<file path="src/rtl/vector_exec_unit_if.sv">
// Bus bundle for vector_exec_unit: the operation request/response handshake
// from the control FSM and the single-port data memory port.
//   master : control/memory side (drives start, op, sat, base, vsrc1, vsrc2, mem_q)
//   slave  : execution unit side (drives ready, done, vresult, lane_cf, vz,
//            mem_addr, mem_wren, mem_wdata)
interface vector_exec_unit_if #(
  parameter int LANES = 4,
  parameter int WIDTH = 8,
  parameter int AW    = 8
);
  logic                   start;
  logic [1:0]             op;
  logic                   sat;
  logic [AW-1:0]          base;
  logic [LANES*WIDTH-1:0] vsrc1;
  logic [LANES*WIDTH-1:0] vsrc2;
  logic                   ready;
  logic                   done;
  logic [LANES*WIDTH-1:0] vresult;
  logic [LANES-1:0]       lane_cf;
  logic                   vz;
  logic [AW-1:0]          mem_addr;
  logic                   mem_wren;
  logic [WIDTH-1:0]       mem_wdata;
  logic [WIDTH-1:0]       mem_q;

  modport master (
    output start, op, sat, base, vsrc1, vsrc2, mem_q,
    input  ready, done, vresult, lane_cf, vz, mem_addr, mem_wren, mem_wdata
  );

  modport slave (
    input  start, op, sat, base, vsrc1, vsrc2, mem_q,
    output ready, done, vresult, lane_cf, vz, mem_addr, mem_wren, mem_wdata
  );
endinterface

</file>
<file path="src/rtl/vector_exec_unit.sv">
// Vector execution unit: VLOAD / VSTORE / lane-wise VADD / VSUB on a
// LANES x WIDTH vector, sequencing one memory lane per cycle.
// Ports:
//   clock  - clock
//   reset  - asynchronous, active-high reset
//   bus    - vector_exec_unit_if.slave: start/op/sat/base/vsrc1/vsrc2 request,
//            ready/done/vresult/lane_cf/vz response, mem_addr/mem_wren/
//            mem_wdata/mem_q synchronous-RAM port (q valid one cycle after addr).
// Lane i occupies bits [(LANES-i)*WIDTH-1 -: WIDTH] (lane 0 is the MSB slice);
// lane_cf lane i is bit LANES-1-i.
module vector_exec_unit #(
  parameter int LANES = 4,
  parameter int WIDTH = 8,
  parameter int AW    = 8
) (
  input  logic               clock,
  input  logic               reset,
  vector_exec_unit_if.slave  bus
);
  localparam int CW = AW + 1;
  localparam int VW = LANES * WIDTH;
  localparam logic [CW-1:0] LAST      = CW'(LANES);
  localparam logic [CW-1:0] LAST_LANE = CW'(LANES - 1);

  localparam logic [2:0] S_IDLE  = 3'd0;
  localparam logic [2:0] S_LOAD  = 3'd1;
  localparam logic [2:0] S_STORE = 3'd2;
  localparam logic [2:0] S_ALU   = 3'd3;
  localparam logic [2:0] S_DONE  = 3'd4;

  logic [2:0]       state;
  logic [CW-1:0]    i;
  logic [1:0]       op_r;
  logic             sat_r;
  logic [AW-1:0]    base_r;
  logic [VW-1:0]    a_r;
  logic [VW-1:0]    b_r;
  logic [VW-1:0]    vresult_r;
  logic [LANES-1:0] cf_r;
  logic             vz_r;

  logic [VW-1:0]    alu_res;
  logic [LANES-1:0] alu_cf;
  logic [WIDTH-1:0] lane_a;
  logic [WIDTH-1:0] lane_b;
  logic [WIDTH:0]   lane_r;

  // Per-lane (WIDTH+1)-bit add/sub; the top bit is carry-out for ADD and
  // borrow (a<b) for SUB, and also selects the saturation clamp.
  always_comb begin
    alu_res = '0;
    alu_cf  = '0;
    lane_a  = '0;
    lane_b  = '0;
    lane_r  = '0;
    for (int unsigned l = 0; l < LANES; l++) begin
      lane_a = a_r[(LANES-1-l)*WIDTH +: WIDTH];
      lane_b = b_r[(LANES-1-l)*WIDTH +: WIDTH];
      if (op_r[0]) lane_r = {1'b0, lane_a} - {1'b0, lane_b};
      else         lane_r = {1'b0, lane_a} + {1'b0, lane_b};
      alu_cf[LANES-1-l] = lane_r[WIDTH];
      if (sat_r && lane_r[WIDTH])
        alu_res[(LANES-1-l)*WIDTH +: WIDTH] = op_r[0] ? '0 : '1;
      else
        alu_res[(LANES-1-l)*WIDTH +: WIDTH] = lane_r[WIDTH-1:0];
    end
  end

  // Memory port is purely a function of state so reset drops mem_wren at once.
  always_comb begin
    bus.mem_addr  = '0;
    bus.mem_wdata = '0;
    bus.mem_wren  = (state == S_STORE);
    if ((state == S_LOAD && i < LAST) || state == S_STORE)
      bus.mem_addr = base_r + i[AW-1:0];
    if (state == S_STORE) begin
      for (int unsigned l = 0; l < LANES; l++) begin
        if (i == CW'(l)) bus.mem_wdata = a_r[(LANES-1-l)*WIDTH +: WIDTH];
      end
    end
  end

  always_comb begin
    bus.ready   = (state == S_IDLE);
    bus.done    = (state == S_DONE);
    bus.vresult = vresult_r;
    bus.lane_cf = cf_r;
    bus.vz      = vz_r;
  end

  always_ff @(posedge clock or posedge reset) begin
    if (reset) begin
      state     <= S_IDLE;
      i         <= '0;
      op_r      <= '0;
      sat_r     <= 1'b0;
      base_r    <= '0;
      a_r       <= '0;
      b_r       <= '0;
      vresult_r <= '0;
      cf_r      <= '0;
      vz_r      <= 1'b0;
    end else begin
      case (state)
        S_IDLE: begin
          if (bus.start) begin
            op_r   <= bus.op;
            sat_r  <= bus.sat;
            base_r <= bus.base;
            a_r    <= bus.vsrc1;
            b_r    <= bus.vsrc2;
            i      <= '0;
            case (bus.op)
              2'b00:   state <= S_LOAD;
              2'b01:   state <= S_STORE;
              default: state <= S_ALU;
            endcase
          end
        end
        S_LOAD: begin
          // mem_q lags its address by one cycle, so lane i-1 lands while i is driven.
          i <= i + 1'b1;
          for (int unsigned l = 0; l < LANES; l++) begin
            if (i == CW'(l + 1)) vresult_r[(LANES-1-l)*WIDTH +: WIDTH] <= bus.mem_q;
          end
          if (i == LAST) state <= S_DONE;
        end
        S_STORE: begin
          i <= i + 1'b1;
          if (i == LAST_LANE) state <= S_DONE;
        end
        S_ALU: begin
          vresult_r <= alu_res;
          cf_r      <= alu_cf;
          vz_r      <= ~|alu_res;
          state     <= S_DONE;
        end
        S_DONE:  state <= S_IDLE;
        default: state <= S_IDLE;
      endcase
    end
  end
endmodule

</file>
<file path="src/flat_wrapper.sv">
// flat-port wrapper written by rule: the top's interface ports become plain ports
module vector_exec_unit_flat 
#(
  parameter int LANES = 4,
  parameter int WIDTH = 8,
  parameter int AW    = 8
)
  (clock, reset, bus_start, bus_op, bus_sat, bus_base, bus_vsrc1, bus_vsrc2, bus_mem_q, bus_ready, bus_done, bus_vresult, bus_lane_cf, bus_vz, bus_mem_addr, bus_mem_wren, bus_mem_wdata);
  vector_exec_unit_if #(.LANES(LANES), .WIDTH(WIDTH), .AW(AW)) bus_i ();
  input  logic clock;
  input  logic reset;
  input wire logic [$bits(bus_i.start)-1:0] bus_start;
  input wire logic [$bits(bus_i.op)-1:0] bus_op;
  input wire logic [$bits(bus_i.sat)-1:0] bus_sat;
  input wire logic [$bits(bus_i.base)-1:0] bus_base;
  input wire logic [$bits(bus_i.vsrc1)-1:0] bus_vsrc1;
  input wire logic [$bits(bus_i.vsrc2)-1:0] bus_vsrc2;
  input wire logic [$bits(bus_i.mem_q)-1:0] bus_mem_q;
  output wire logic [$bits(bus_i.ready)-1:0] bus_ready;
  output wire logic [$bits(bus_i.done)-1:0] bus_done;
  output wire logic [$bits(bus_i.vresult)-1:0] bus_vresult;
  output wire logic [$bits(bus_i.lane_cf)-1:0] bus_lane_cf;
  output wire logic [$bits(bus_i.vz)-1:0] bus_vz;
  output wire logic [$bits(bus_i.mem_addr)-1:0] bus_mem_addr;
  output wire logic [$bits(bus_i.mem_wren)-1:0] bus_mem_wren;
  output wire logic [$bits(bus_i.mem_wdata)-1:0] bus_mem_wdata;
  assign bus_i.start = bus_start;
  assign bus_i.op = bus_op;
  assign bus_i.sat = bus_sat;
  assign bus_i.base = bus_base;
  assign bus_i.vsrc1 = bus_vsrc1;
  assign bus_i.vsrc2 = bus_vsrc2;
  assign bus_i.mem_q = bus_mem_q;
  assign bus_ready = bus_i.ready;
  assign bus_done = bus_i.done;
  assign bus_vresult = bus_i.vresult;
  assign bus_lane_cf = bus_i.lane_cf;
  assign bus_vz = bus_i.vz;
  assign bus_mem_addr = bus_i.mem_addr;
  assign bus_mem_wren = bus_i.mem_wren;
  assign bus_mem_wdata = bus_i.mem_wdata;
  vector_exec_unit #(.LANES(LANES), .WIDTH(WIDTH), .AW(AW)) u_core (.clock(clock), .reset(reset), .bus(bus_i));
endmodule
</file>
<file path="config.mk">
export PLATFORM = ihp-sg13g2
export DESIGN_NAME = vector_exec_unit_flat
export DESIGN_NICKNAME = d
export VERILOG_FILES = /design/src/rtl/vector_exec_unit_if.sv /design/src/rtl/vector_exec_unit.sv /design/src/flat_wrapper.sv
export SDC_FILE = /design/constraint.sdc
export NUM_CORES = 1
export LEC_CHECK = 0
export CORE_MARGIN = 30
export CORE_UTILIZATION = 50
export CTS_CLUSTER_SIZE = 8
export DETAILED_ROUTE_END_ITERATION = 16
export DONT_BUFFER_PORTS = 1
export PLACE_DENSITY = 0.66
export SETUP_SLACK_MARGIN = 0.1
export SLEW_MARGIN = 20
export SYNTH_ARGS = -nofsm -noshare
export SYNTH_HDL_FRONTEND = slang
export SYNTH_SLANG_ARGS = --single-unit
</file>
<file path="constraint.sdc">
create_clock -name clock -period 7.3 [get_ports clock]
set_input_delay 0.73 -clock clock [delete_from_list [all_inputs] [get_ports clock]]
set_output_delay 0.73 -clock clock [all_outputs]
set_load 0.02 [all_outputs]
</file>
<file path="ihp-sg13g2_excerpts/config.mk">
# From ihp-sg13g2/config.mk (excerpt)
# The design's config.mk overrides what is set with ?=.
export DONT_USE_CELLS += \
sg13g2_lgcp_1 \
sg13g2_sighold \
sg13g2_slgcp_1 \
sg13g2_dfrbp_2
export IO_PLACER_V ?= Metal2
export IO_PLACER_H ?= Metal3
export MIN_ROUTING_LAYER    ?= Metal2
export MAX_ROUTING_LAYER    ?= Metal5
</file>
<file path="ihp-sg13g2_excerpts/tech.lef">
# From ihp-sg13g2/lef/sg13g2_tech.lef (excerpt)
LAYER Metal1
  TYPE ROUTING ;
  DIRECTION HORIZONTAL ;
  PITCH 0.42 ;
  WIDTH 0.16 ;
END Metal1
LAYER Metal2
  TYPE ROUTING ;
  DIRECTION VERTICAL ;
  PITCH 0.48 ;
  WIDTH 0.20 ;
END Metal2
LAYER Metal3
  TYPE ROUTING ;
  DIRECTION HORIZONTAL ;
  PITCH 0.42 ;
  WIDTH 0.20 ;
END Metal3
LAYER Metal4
  TYPE ROUTING ;
  DIRECTION VERTICAL ;
  PITCH 0.48 ;
  WIDTH 0.20 ;
END Metal4
LAYER Metal5
  TYPE ROUTING ;
  DIRECTION HORIZONTAL ;
  PITCH 0.42 ;
  WIDTH 0.20 ;
END Metal5
# From ihp-sg13g2/lef/sg13g2_stdcell.lef (excerpt)
SITE CoreSite
  CLASS CORE ;
  SIZE 0.48 BY 3.78 ;
END CoreSite
</file>
<file path="ihp-sg13g2_excerpts/setRC.tcl">
# From ihp-sg13g2/setRC.tcl (excerpt)
# kohm/um and pF/um, for estimates until the routed wires are extracted.
set_layer_rc -layer Metal2 -resistance 2.53519E-03 -capacitance 1.69121E-04
set_layer_rc -layer Metal3 -resistance 1.54329E-03 -capacitance 1.82832E-04
set_layer_rc -layer Metal4 -resistance 6.31424E-04 -capacitance 1.66454E-04
set_layer_rc -layer Metal5 -resistance 6.84051E-04 -capacitance 8.57431E-05
set_wire_rc -signal -resistance 2.07259E-03 -capacitance 1.73072E-04
set_wire_rc -clock -resistance 2.48603E-03 -capacitance 1.44812E-04
</file>
<file path="ihp-sg13g2_excerpts/cells.lib">
/* Parts of the Liberty data used for synthesis and timing (excerpt, values as in the source). It
   holds, for a selection of cell families, the type with the most total area after synthesis of the
   first run. Some cells of the worst setup path after synthesis of the first run are included. Some
   of that path's arcs have their delay table, with only the index points near the path's slews and
   loads. Of an arc's conditions, only those that set its delay on the path are kept. The other
   tables are samples, cut to their first index points. Other cells, attributes and tables are
   omitted. */
/* ihp-sg13g2/lib/sg13g2_stdcell_typ_1p20V_25C.lib */
library (sg13g2_stdcell_typ_1p20V_25C) {
  delay_model : table_lookup;
  capacitive_load_unit (1,pf);
  leakage_power_unit : "1pW";
  time_unit : "1ns";
  voltage_unit : "1V";
  nom_temperature : 25;
  nom_voltage : 1.2;
  operating_conditions (sg13g2_stdcell_typ_1p20V_25C) {
    process : 1;
    temperature : 25;
    voltage : 1.2;
  }
  lu_table_template (TIMING_DELAY_7x7ds1) {
    variable_1 : input_net_transition;
    variable_2 : total_output_net_capacitance;
  }
  power_lut_template (passive_POWER_7x1ds1) {
    variable_1 : input_transition_time;
  }
  cell (sg13g2_a21oi_1) {
    area : 9.072;
    pin (Y) {
      direction : "output";
      function : "!((A1*A2)+B1)";
      timing () {
        related_pin : "A1";
        timing_sense : negative_unate;
        timing_type : combinational;
        cell_rise (TIMING_DELAY_7x7ds1) {
          index_1 ("0.0966, 0.174");
          index_2 ("0.001, 0.0234");
          values ( \
            "0.0726478, 0.211162", \
            "0.0867366, 0.238452" \
          );
        }
      }
    }
    pin (A1) {
      direction : "input";
      capacitance : 0.00301392;
    }
    pin (A2) {
      direction : "input";
      capacitance : 0.00304949;
    }
    pin (B1) {
      direction : "input";
      capacitance : 0.00287829;
    }
  }
  cell (sg13g2_dfrbpq_1) {
    area : 48.9888;
    cell_leakage_power : 510.516;
    pin (Q) {
      direction : "output";
      function : "IQ";
      timing () {
        related_pin : "CLK";
        timing_sense : non_unate;
        timing_type : rising_edge;
        cell_fall (TIMING_DELAY_7x7ds1) {
          index_1 ("0.0186, 0.0966, 0.174");
          index_2 ("0.001, 0.0234, 0.039");
          values ( \
            "0.154285, 0.209118, 0.243731", \
            "0.191894, 0.246853, 0.281603", \
            "0.217177, 0.272107, 0.306819" \
          );
        }
      }
    }
    pin (CLK) {
      direction : "input";
      capacitance : 0.00276968;
      internal_power () {
        rise_power (passive_POWER_7x1ds1) {
          index_1 ("0.0186, 0.0966");
          values ( \
            "0.0110468, 0.0106605" \
          );
        }
      }
    }
    pin (D) {
      direction : "input";
      capacitance : 0.00141962;
    }
    pin (RESET_B) {
      direction : "input";
      capacitance : 0.00508666;
    }
    ff (IQ,IQN) {
      clear : "RESET_B'";
      clocked_on : "CLK";
      next_state : "D";
    }
  }
  cell (sg13g2_mux2_1) {
    area : 18.144;
    cell_leakage_power : 246.339;
    pin (X) {
      direction : "output";
      function : "(!S*A0)+(S*A1)";
    }
    pin (A0) {
      direction : "input";
      capacitance : 0.00278055;
    }
    pin (A1) {
      direction : "input";
      capacitance : 0.00288461;
    }
    pin (S) {
      direction : "input";
      capacitance : 0.00505031;
    }
  }
  cell (sg13g2_nand2_1) {
    area : 7.2576;
    pin (Y) {
      direction : "output";
      function : "!(A*B)";
      timing () {
        related_pin : "B";
        timing_sense : negative_unate;
        timing_type : combinational;
        cell_fall (TIMING_DELAY_7x7ds1) {
          index_1 ("0.0966, 0.174, 0.3294");
          index_2 ("0.001, 0.0234");
          values ( \
            "0.0596944, 0.16506", \
            "0.0739712, 0.196359", \
            "0.0923331, 0.247586" \
          );
        }
      }
    }
    pin (A) {
      direction : "input";
      capacitance : 0.00288593;
    }
    pin (B) {
      direction : "input";
      capacitance : 0.00297812;
    }
  }
  cell (sg13g2_o21ai_1) {
    area : 9.072;
    cell_leakage_power : 126.64;
    pin (Y) {
      direction : "output";
      function : "!((A1+A2)*B1)";
    }
    pin (A1) {
      direction : "input";
      capacitance : 0.00337155;
    }
    pin (A2) {
      direction : "input";
      capacitance : 0.0033406;
    }
    pin (B1) {
      direction : "input";
      capacitance : 0.00320963;
    }
  }
  cell (sg13g2_xnor2_1) {
    area : 14.5152;
    cell_leakage_power : 194.767;
    pin (Y) {
      direction : "output";
      function : "!(A^B)";
      timing () {
        related_pin : "B";
        timing_sense : positive_unate;
        timing_type : combinational;
        when : "A";
        cell_fall (TIMING_DELAY_7x7ds1) {
          index_1 ("0.0186, 0.0966");
          index_2 ("0.001, 0.0234, 0.039");
          values ( \
            "0.0719399, 0.16319, 0.226812", \
            "0.103958, 0.197621, 0.261463" \
          );
        }
      }
    }
    pin (A) {
      direction : "input";
      capacitance : 0.00562179;
    }
    pin (B) {
      direction : "input";
      capacitance : 0.00508831;
    }
  }
}
</file>
# --- Use of the excerpt's cells after synthesis of the first run ---
synth_cell_usage:
  columns: ["cell", "n", "area_um2"]
  rows:
  - ["dfrbpq_1", 123, 6025.6]
  - ["mux2_1", 78, 1415.2]
  - ["xnor2_1", 70, 1016.1]
  - ["o21ai_1", 111, 1007.0]
  - ["a21oi_1", 91, 825.6]
  - ["nand2_1", 110, 798.3]
  - ["other types (28)", 592, 5869.0]
  - ["all cells", 1175, 16956.8]

# --- Slew, load and delay along the worst setup path after synthesis of the first run ---
# Ideal clock, no wire load.
synth_path_start:
  kind: "reg2out"
  launch_clock_arrival_ns: 0.0000
synth_arcs:
  columns: ["cell", "arc", "edges", "input_transition_ns", "load_pF", "cell_delay_ns", "t_out_ns"]
  rows:
  - ["dfrbpq_1", "CLK->Q", "rise->fall", 0.0000, 0.0022, 0.1483, 0.1483]
  - ["buf_1", "A->X", "fall->fall", 0.0180, 0.0361, 0.1361, 0.2844]
  - ["a21oi_1", "A1->Y", "fall->rise", 0.1177, 0.0035, 0.0925, 0.3770]
  - ["o21ai_1", "A2->Y", "rise->fall", 0.0613, 0.0116, 0.0998, 0.4767]
  - ["o21ai_1", "A2->Y", "fall->rise", 0.0888, 0.0093, 0.1455, 0.6222]
  - ["nand3_1", "C->Y", "rise->fall", 0.1337, 0.0030, 0.1040, 0.7262]
  - ["a21oi_1", "A2->Y", "fall->rise", 0.0584, 0.0117, 0.1336, 0.8599]
  - ["nand2_1", "B->Y", "rise->fall", 0.1262, 0.0028, 0.0740, 0.9338]
  - ["a21o_1", "A2->X", "fall->fall", 0.0410, 0.0115, 0.1399, 1.0737]
  - ["a21o_1", "A2->X", "fall->fall", 0.0522, 0.0031, 0.1201, 1.1938]
  - ["o21ai_1", "B1->Y", "fall->rise", 0.0282, 0.0091, 0.0582, 1.2520]
  - ["o21ai_1", "A1->Y", "rise->fall", 0.1284, 0.0051, 0.0998, 1.3518]
  - ["xnor2_1", "B->Y", "fall->fall", 0.0609, 0.0028, 0.0969, 1.4487]
  - ["nor2_1", "B->Y", "fall->rise", 0.0426, 0.0200, 0.1580, 1.6068]
synth_capture:
  t_arrival_ns: 1.6068
  required_time_ns: 6.5700
  slack_ns: 4.9632

==> impl_metrics.json, run 1 <==
{
  "grt.total_usage_pct": 8.906,
  "synth_comb_area_leader": "simple AND/OR/NAND/NOR gates",
  "drv_fanout": 1,
  "n_tap_cell": 0,
  "synth_fp_nets": 1261,
  "die_w_um": 244.2,
  "drt-total-wl_um": 39800,
  "yosys-mux-area-fraction_pct": 10.14,
  "first_global_vias": 8000,
  "setup_tns_ns": 0,
  "slew_headroom_pct": 76.67,
  "die-area_mm2": 0.05961,
  "core_area_mm2": 0.03336,
  "vias_per_cell": 6.943,
  "outcome": "finished, violations left",
  "synthXorXnorAreaFrac_pct": 8.047,
  "yosysUniqueCellTypes": 34,
  "fin_crit_sh_pct": 38.77,
  "critical_path_required_ns": 6.57,
  "dpl-instance-area_mm2": 0.01666,
  "fmax_mhz": 353.3,
  "cts_tree": "built",
  "avgSynthCellArea_um2": 14.43,
  "drive_gt1_share_pct": 4.888,
  "start_util_pct": 50.84,
  "final_util_pct": 54.53,
  "diodes": 0,
  "synth_compound_area_share_pct": 16.39,
  "place.detailed.hpwl_um": 32520,
  "yosys_warnings": 1,
  "setup_viol": 0,
  "grt_pass1_wl_um": 59250,
  "layout_commonest_cell": "dfrbpq_1",
  "critPathLaunchType": "register",
  "clock_skew_ns": 0.01148,
  "synth_top_area_share_pct": 35.54,
  "overflow": 0,
  "cts_setup_buffers": 0,
  "syn_to_final_growth_pct": 7.254,
  "min_period_ns": 2.830,
  "antenna_found_initial": 0,
  "drt_iter0_markers": 430,
  "cap_viol_max_count": 0,
  "hold_buffers": 0,
  "vias": 8380,
  "io_buffers": 0,
  "synth_area_mm2": 0.01696,
  "clkSinkCount": 123,
  "hp-class": "reg -> reg",
  "synth_area_leaders": "dfrbpq_1 (36%), mux2_1 (8.3%), xnor2_1 (6.0%)",
  "failed_checks": "max-fanout violations",
  "arrival_ns": 2.10,
  "synth-simple-area-share_pct": 22.91,
  "ys_ff_latch": 123,
  "detail-route-antenna-nets": 0,
  "first_pass_iters": 5,
  "clkSlewWorstSetupHoldPaths_ns": 0.02,
  "clockBufferDepth": 3,
  "worst_pin_slew_ns": 0.5851,
  "ys_seq_area_share_pct": 35.54,
  "die_y_um": 244.2,
  "cts_root_buffer": "buf_8",
  "grt_max_degree": 17,
  "postLayoutCellArea_mm2": 0.01819,
  "path_class": "reg -> out",
  "rsz0062_at_grt": "false",
  "netlist_instances": 1175,
  "drc": 0,
  "layout_common_cells": "dfrbpq_1 (123), o21ai_1 (111), nand2_1 (110), nor2_1 (98), a21oi_1 (91)",
  "end_kind": "output pin",
  "place_congestion": 0.5397,
  "final_max_slew_viol_count": 0,
  "hold_violations": 0,
  "cts_resized": 0,
  "io_pins": 142,
  "htree_levels": 5,
  "cts_buffers": 49,
  "wl_per_cell_um": 32.98,
  "rows": 48,
  "finalNetCount": 1290,
  "critPathMaxFanout": 5,
  "clk_latency_ns": 0.37,
  "holdWs_ns": 0.3184,
  "synth_area_leader_cell": "dfrbpq_1"
}
synth_stat cells (all sizes together):
cell,n
dfrbpq,123
and3,4
and4,1
nor2,98
nor4,19
a21o,38
or3,11
nand4,15
nand2b,27
buf,112
and2,18
mux2,78
xnor2,70
a22oi,16
o21ai,111
or2,12
xor2,24
nand3,36
a21oi,94
inv,42
or4,7
a221oi,17
mux4,8
nand2,111
nor2b,29
nor3,45
nand3b,9
logic make-up (layout without fill, tap and decap cells):
kind of cell | after synthesis | in the layout
compound gates | 276 | 276
buf+inv | 154 | 186
mux | 86 | 86
xor+xnor | 94 | 94
simple gates | 442 | 442
flops | 123 | 123
registers in the layout (all words and copies together) (netlist names):
| register | flops |
|---|---|
| u_core.a_r | 32 |
| u_core.op_r | 1 |
| u_core.bus.vresult | 32 |
| u_core.bus.vz | 1 |
| u_core.bus.lane_cf | 4 |
| u_core.i | 9 |
| u_core.state | 3 |
| u_core.base_r | 8 |
| u_core.b_r | 32 |
| u_core.sat_r | 1 |
path summary, 6_finish.rpt:
kind | cells past startpoint | slack [ns] | start | end
worst max-delay path | 12 | 4.47 | u_core.base_r[0] | bus_mem_addr[7]
worst min register to register | 1 | 0.32 | u_core.b_r[9] | u_core.b_r[9]
worst min-delay path | 1 | 0.32 | u_core.b_r[9] | u_core.b_r[9]
worst max register to register | 15 | 4.51 | u_core.op_r[0] | u_core.bus.vz
max in group asynchronous | 6 | 5.58 | reset | u_core.bus.vresult[11]
min in group asynchronous | 1 | 0.52 | reset | u_core.b_r[2]
worst max-delay path, stage by stage (launching register included):
cell and delay [ns]:
dfrbpq_1 0.21, a21oi_1 0.10, o21ai_1 0.12, o21ai_1 0.17
nand3_1 0.12, a21oi_1 0.16, nand2_1 0.09, a21o_1 0.15
a21o_1 0.13, o21ai_1 0.06, o21ai_1 0.12, xnor2_1 0.11
nor2_1 0.20
through the flow:
stage / setup slack [ns] / instances
after floorplan: 4.257 / 1175
after global placement: 4.620 / 1153
after detailed placement: 4.546 / 1153
after CTS: 4.455 / 1207
after global routing: 4.232 / 1207
final: 4.470 / 1207
metal layers:
| metal | vias up | wire length, um | track usage, % |
|---|---|---|---|
| Metal4 | 8 | 1248 | 0 |
| Metal1 | 4208 | - | - |
| Metal2 | 3934 | 21100 | 22.64 |
| Metal5 | - | 59 | 0 |
| Metal3 | 230 | 17390 | 13.91 |
layout make-up:
cell class	count	area (um^2)
clock buffers	49	1504
clock inverters	5	27.22
fillers	1870	15170
inverters	42	228.6
multi-input cells	898	9749
flip-flops and latches	123	6026
repair buffers	90	653.2
Power of run 1 is not shown: default switching activity piles up to over one toggle a cycle in this logic, so the estimate is an artifact.
==> inputs of run 2 (changes only) <==
Clock period 7.3 ns to 2.8 ns, I/O delays scaled along.
==> run 2 against run 1 <==
Against the previous run:
- the flow still finishes with violations (max-fanout violations)
- cell count is 4.2% higher
- utilization increased by 1.9 points
- setup slack got worse by 4.2 ns
- die area unchanged
- worst hold slack worse by 0.29 ns
- global-route usage grew 0.13 points
- cell area up 3.5%
- routed wire length up 2.3%
- register-to-register slack got worse by 4.2 ns
- critical path type is now reg -> reg
==> impl_metrics.json, run 2 (synthesis results as in run 1) <==
{
  "outcome": "finished, violations left",
  "failed_checks": "max-fanout violations",
  "cts_buffers": 49,
  "clkSinkCount": 123,
  "cts_resized": 0,
  "wl_metal2_um": 21530,
  "start_util_pct": 50.84,
  "detail-route-antenna-nets": 0,
  "drt-total-wl_um": 40720,
  "core_area_mm2": 0.03336,
  "clkSlewWorstSetupHoldPaths_ns": 0.03,
  "drive_gt1_share_pct": 4.849,
  "hold_violations": 0,
  "layout_commonest_cell": "dfrbpq_1",
  "critPathLaunchType": "register",
  "overflow": 0,
  "r2r_setup_slack_ns": 0.31,
  "r2r-end": "u_core.bus.vresult[26]",
  "die_y_um": 244.2,
  "die_w_um": 244.2,
  "slew_headroom_pct": 74.19,
  "grt.total_usage_pct": 9.031,
  "syn_to_final_growth_pct": 11.01,
  "drc": 0,
  "reg2reg_from": "u_core.op_r[0]",
  "place.detailed.hpwl_um": 32600,
  "wl_per_cell_um": 32.36,
  "drt_iter0_markers": 456,
  "htree_levels": 5,
  "postLayoutCellArea_mm2": 0.01882,
  "holdWs_ns": 0.02647,
  "dpl-instance-area_mm2": 0.01675,
  "setup_tns_ns": 0,
  "first_global_vias": 8349,
  "die-area_mm2": 0.05961,
  "vias_per_cell": 6.748,
  "first_pass_iters": 5,
  "setup_viol": 0,
  "diodes": 0,
  "clk_latency_ns": 0.38,
  "wl_metal4_um": 1556,
  "critPathLaunch": "u_core.op_r[0]",
  "r2r_cells": 14,
  "finalNetCount": 1341,
  "critPathMaxFanout": 8,
  "io_pins": 142,
  "cts_tree": "built",
  "cts_root_buffer": "buf_8",
  "n_tap_cell": 0,
  "cap_viol_max_count": 0,
  "clock_skew_ns": 0.01893,
  "fin_crit_sh_pct": 88.93,
  "place_congestion": 0.5362,
  "arrival_ns": 2.75,
  "clockBufferDepth": 3,
  "fmax_mhz": 401.6,
  "worst_pin_slew_ns": 0.6473,
  "min_period_ns": 2.490,
  "final_max_slew_viol_count": 0,
  "io_buffers": 0,
  "crit_end": "u_core.bus.vresult[26]",
  "rsz0062_at_grt": "false",
  "path_class": "reg -> reg",
  "grt_max_degree": 17,
  "drv_fanout": 1,
  "layout_common_cells": "dfrbpq_1 (123), o21ai_1 (111), nand2_1 (110), buf_1 (110), nor2_1 (98)",
  "grt_pass1_wl_um": 60490,
  "antenna_found_initial": 0,
  "hp-class": "in -> reg",
  "dr_wl_metal3_um": 17630,
  "end_kind": "register",
  "vias": 8489,
  "critical_path_required_ns": 3.06,
  "rows": 48
}
==> run 2: changes by cell type in the layout (fill, tap and decap cells not counted), sizes merged <==
cell	before	now
dlygate4sd3	0	29
buf	139	161
==> run 2: how the worst min path moves through the flow <==
stage                           startpoint          endpoint  slack, ns  cells after the start
after floorplan              u_core.b_r[7]     u_core.b_r[7]       0.30                      2
after global placement    u_core.base_r[7]  u_core.base_r[7]       0.32                      1
after detailed placement    u_core.b_r[14]    u_core.b_r[14]       0.33                      1
after CTS                      bus_base[7]  u_core.base_r[7]      0.001                      1
after global routing         bus_vsrc2[28]    u_core.b_r[28]      0.002                      1
final                        bus_vsrc2[20]    u_core.b_r[20]       0.03                      2
==> run 2: cell type report <==
cell class,instances,area [um^2]
clock buffers,49,1504
multi-input cells,898,9749
repair buffers,141,1290
fillers,1848,14530
inverters,42,228.6
clock inverters,5,27.22
flip-flops and latches,123,6026
==> run 2: critical path, stage by stage, from the launching register on <==
cell      delay [ns]
dfrbpq_1        0.26
buf_1           0.14
buf_1           0.19
nand2b_1        0.11
nand4_1         0.11
o21ai_1         0.13
nand2_1         0.12
a221oi_1        0.22
o21ai_1         0.21
o21ai_1         0.10
nand3_1         0.18
nand3b_1        0.16
and2_1          0.15
o21ai_1         0.17
mux2_1          0.14
==> run 2: routing by layer <==
metal   GRT usage, %  up-vias  share of wire [%]
Metal2         22.80     3959                 53
Metal5             0        -                  0
Metal4        0.2731        0                3.8
Metal1             -     4324                  -
Metal3         14.02      206                 43
==> run 2: metrics by stage <==
step / util [%] / cells / setup WS [ns]
finish: 56.43 / 1258 / 0.3100
global route: 56.43 / 1258 / 0.1091
global placement: 50.20 / 1165 / 0.2895
CTS: 55.87 / 1241 / 0.2596
detailed placement: 50.20 / 1165 / 0.2767
floorplan: - / 1175 / 0.2066
==> run 2: repair_timing <==
item	CTS	global route
setup buffers	0	10
hold buffers	22	7
hold endpoints to repair	22	7
endpoints found under the setup margin	0	2
Power of run 2 is left out for the same reason.
==> inputs of run 3 (changes only) <==
Settings changed: ABC_AREA set to 1, PLACE_DENSITY 0.66 to 0.67.
==> run 3 against run 2 <==
Against the previous run:
- sequential cell count stayed put
- setup slack gained 0.088 ns
- routed wire length fell by 25%
- critical path depth rose by 11
- global-route usage fell by 1.1 points
- utilization grew 2.2 points
- the run still ends with max-fanout violations unresolved
- die area shrank 15%
- area after synthesis is 19% lower
- first-iteration DRC count fell by 43%
- clock skew down 0.014 ns
==> impl_metrics.json, run 3 <==
{
  "outcome": "finished, violations left",
  "failed_checks": "max-fanout violations",
  "clk_latency_ns": 0.37,
  "cts_tree": "built",
  "critPathLaunchType": "register",
  "drt-total-wl_um": 30470,
  "rsz0062_at_grt": "false",
  "ys_seq_area_share_pct": 43.98,
  "drive_gt1_share_pct": 13.62,
  "worst_pin_slew_ns": 0.4227,
  "metal2_usage_pct": 17.81,
  "detail-route-antenna-nets": 0,
  "setup_tns_ns": 0,
  "final_max_slew_viol_count": 0,
  "cts_buffers": 49,
  "io_buffers": 0,
  "end_kind": "register",
  "slew_headroom_pct": 83.14,
  "min_period_ns": 2.402,
  "clockBufferDepth": 3,
  "grt_max_degree": 17,
  "place_congestion": 0.5448,
  "grt_pass1_wl_um": 44660,
  "cap_viol_max_count": 0,
  "fmax_mhz": 416.3,
  "yosys_warnings": 1,
  "clkSinkCount": 123,
  "htree_levels": 5,
  "critPathMaxFanout": 8,
  "cts_resized": 0,
  "max_stage_delay_ns": 0.29,
  "metal3_usage_pct": 14.10,
  "avgSynthCellArea_um2": 15.09,
  "vias": 6178,
  "antenna_found_initial": 0,
  "clock_skew_ns": 0.005000,
  "setup_viol": 0,
  "synth_fp_nets": 994,
  "layout_commonest_cell": "nand2_1",
  "core_area_mm2": 0.02684,
  "synthFlopType": "dfrbpq_1",
  "first_pass_iters": 5,
  "first_global_vias": 6318,
  "synth_area_leaders": "dfrbpq_1 (44%), nand2_1 (7.4%), mux2_1 (6.1%)",
  "critPathMostFrequentCell": "nand2_2",
  "vias_per_cell": 6.141,
  "rows": 43,
  "drt_iter0_markers": 259,
  "arrival_ns": 2.66,
  "critical_path_required_ns": 3.05,
  "place.detailed.hpwl_um": 24890,
  "hp-class": "in -> reg",
  "yosysUniqueCellTypes": 33,
  "diodes": 0,
  "io_pins": 142,
  "ys_ff_latch": 123,
  "die_w_um": 225.5,
  "drc": 0,
  "fin_crit_sh_pct": 85.78,
  "path_class": "reg -> reg",
  "synth_area_leader_cell": "dfrbpq_1",
  "start_util_pct": 51.05,
  "finalNetCount": 1089,
  "clkSlewWorstSetupHoldPaths_ns": 0.02,
  "hold_violations": 0,
  "die-area_mm2": 0.05087,
  "synth_area_mm2": 0.01370,
  "synth_commonest_cells": "nand2_1 (139), dfrbpq_1 (123), o21ai_1 (88)",
  "overflow": 0,
  "n_tap_cell": 0,
  "synth_top_area_share_pct": 43.98,
  "fillers": 1424,
  "yosysMostFrequentCell": "nand2_1",
  "drv_fanout": 1,
  "cp_slowest_cell": "dfrbpq_1",
  "globalRoute.busiestLayer": "Metal2",
  "wl_per_cell_um": 30.29,
  "die_y_um": 225.5,
  "grtUsagemetal4_pct": 0.1025,
  "layout_common_cells": "nand2_1 (139), dfrbpq_1 (123), o21ai_1 (88), inv_1 (79), nand2_2 (63)",
  "grt.total_usage_pct": 7.920,
  "netlist_instances": 908,
  "syn_to_final_growth_pct": 14.78,
  "cts_root_buffer": "buf_8"
}
-- run 3: changes by cell type after synthesis, moves of 19 or more --
cell	delta
nand2_2	+62
buf_1	-54
nor2_1	-40
a21o_1	-33
a21oi_1	-32
inv_1	+32
mux2_1	-32
nand2_1	+29
xnor2_1	-28
o21ai_1	-23
nor3_1	-22
xor2_1	+19
-- run 3: per-layer routing --
metal / share of wire (%) / wire [um]
Metal5: 0.0033 / 1
Metal4: 2.6 / 788
Metal3: 49 / 14930
Metal2: 48 / 14760
-- run 3: logic make-up (layout without fill, tap and decap cells) --
| kind of cell | count (synthesis) | in the layout | share of synthesized area, % |
|---|---|---|---|
| simple gates | 359 | 359 | 22.54 |
| compound gates | 180 | 180 | 12.60 |
| flops | 123 | 123 | 43.98 |
| buf+inv | 115 | 213 | 5.787 |
| xor+xnor | 85 | 85 | 9.005 |
| mux | 46 | 46 | 6.091 |
-- run 3: cell type report --
| class | count | area [um^2] | share of cell area, % |
|---|---|---|---|
| timing repair buffer | 84 | 865.5 | 5.503 |
| sequential | 123 | 6026 | 38.31 |
| multi-input combinational | 670 | 6884 | 43.77 |
| clock buffer | 49 | 1504 | 9.564 |
| clock inverter | 5 | 27.22 | 0.1731 |
| inverter | 75 | 420.9 | 2.677 |
-- run 3: timing repair --
item                      in CTS  in global routing
hold endpoints to repair      20                  8
hold buffers                  20                  8
setup buffers                  0                  0
-- run 3: final timing paths --
check	cells after the start	end	start	slack (ns)
worst max register to register	25	u_core.bus.vz	u_core.op_r[0]	0.40
worst min-delay path	2	u_core.a_r[7]	bus_vsrc1[7]	0.02
max in group asynchronous	4	u_core.bus.vresult[11]	reset	1.86
worst max-delay path	25	u_core.bus.vz	u_core.op_r[0]	0.40
min in group asynchronous	1	u_core.base_r[3]	reset	0.21
worst min register to register	1	u_core.i[8]	u_core.i[8]	0.29
-- run 3: critical path: cells and delay by family, from the launching register on --
kind / cells / cell delay (ns)
AO/OA/AOI/OAI: 2 / 0.22
buffers and inverters: 1 / 0.22
flip-flops: 1 / 0.29
AND/OR/NAND/NOR: 22 / 1.55
-- run 3: per-stage QoR --
stage	cell area (um^2)	utilization, %	hold slack [ns]	setup slack (ns)	instances
4_1_cts	15600	58.11	0.0009524	0.4103	998
3_5_place_dp	13740	51.19	0.2894	0.4207	924
5_1_grt	15730	58.60	0.0008485	0.1370	1006
6_report	15730	58.60	0.02346	0.3981	1006
3_3_place_gp	13740	51.19	0.2883	0.5284	924
2_1_floorplan	13700	-	0.2618	0.2066	908
Power of run 3 is left out for the same reason.
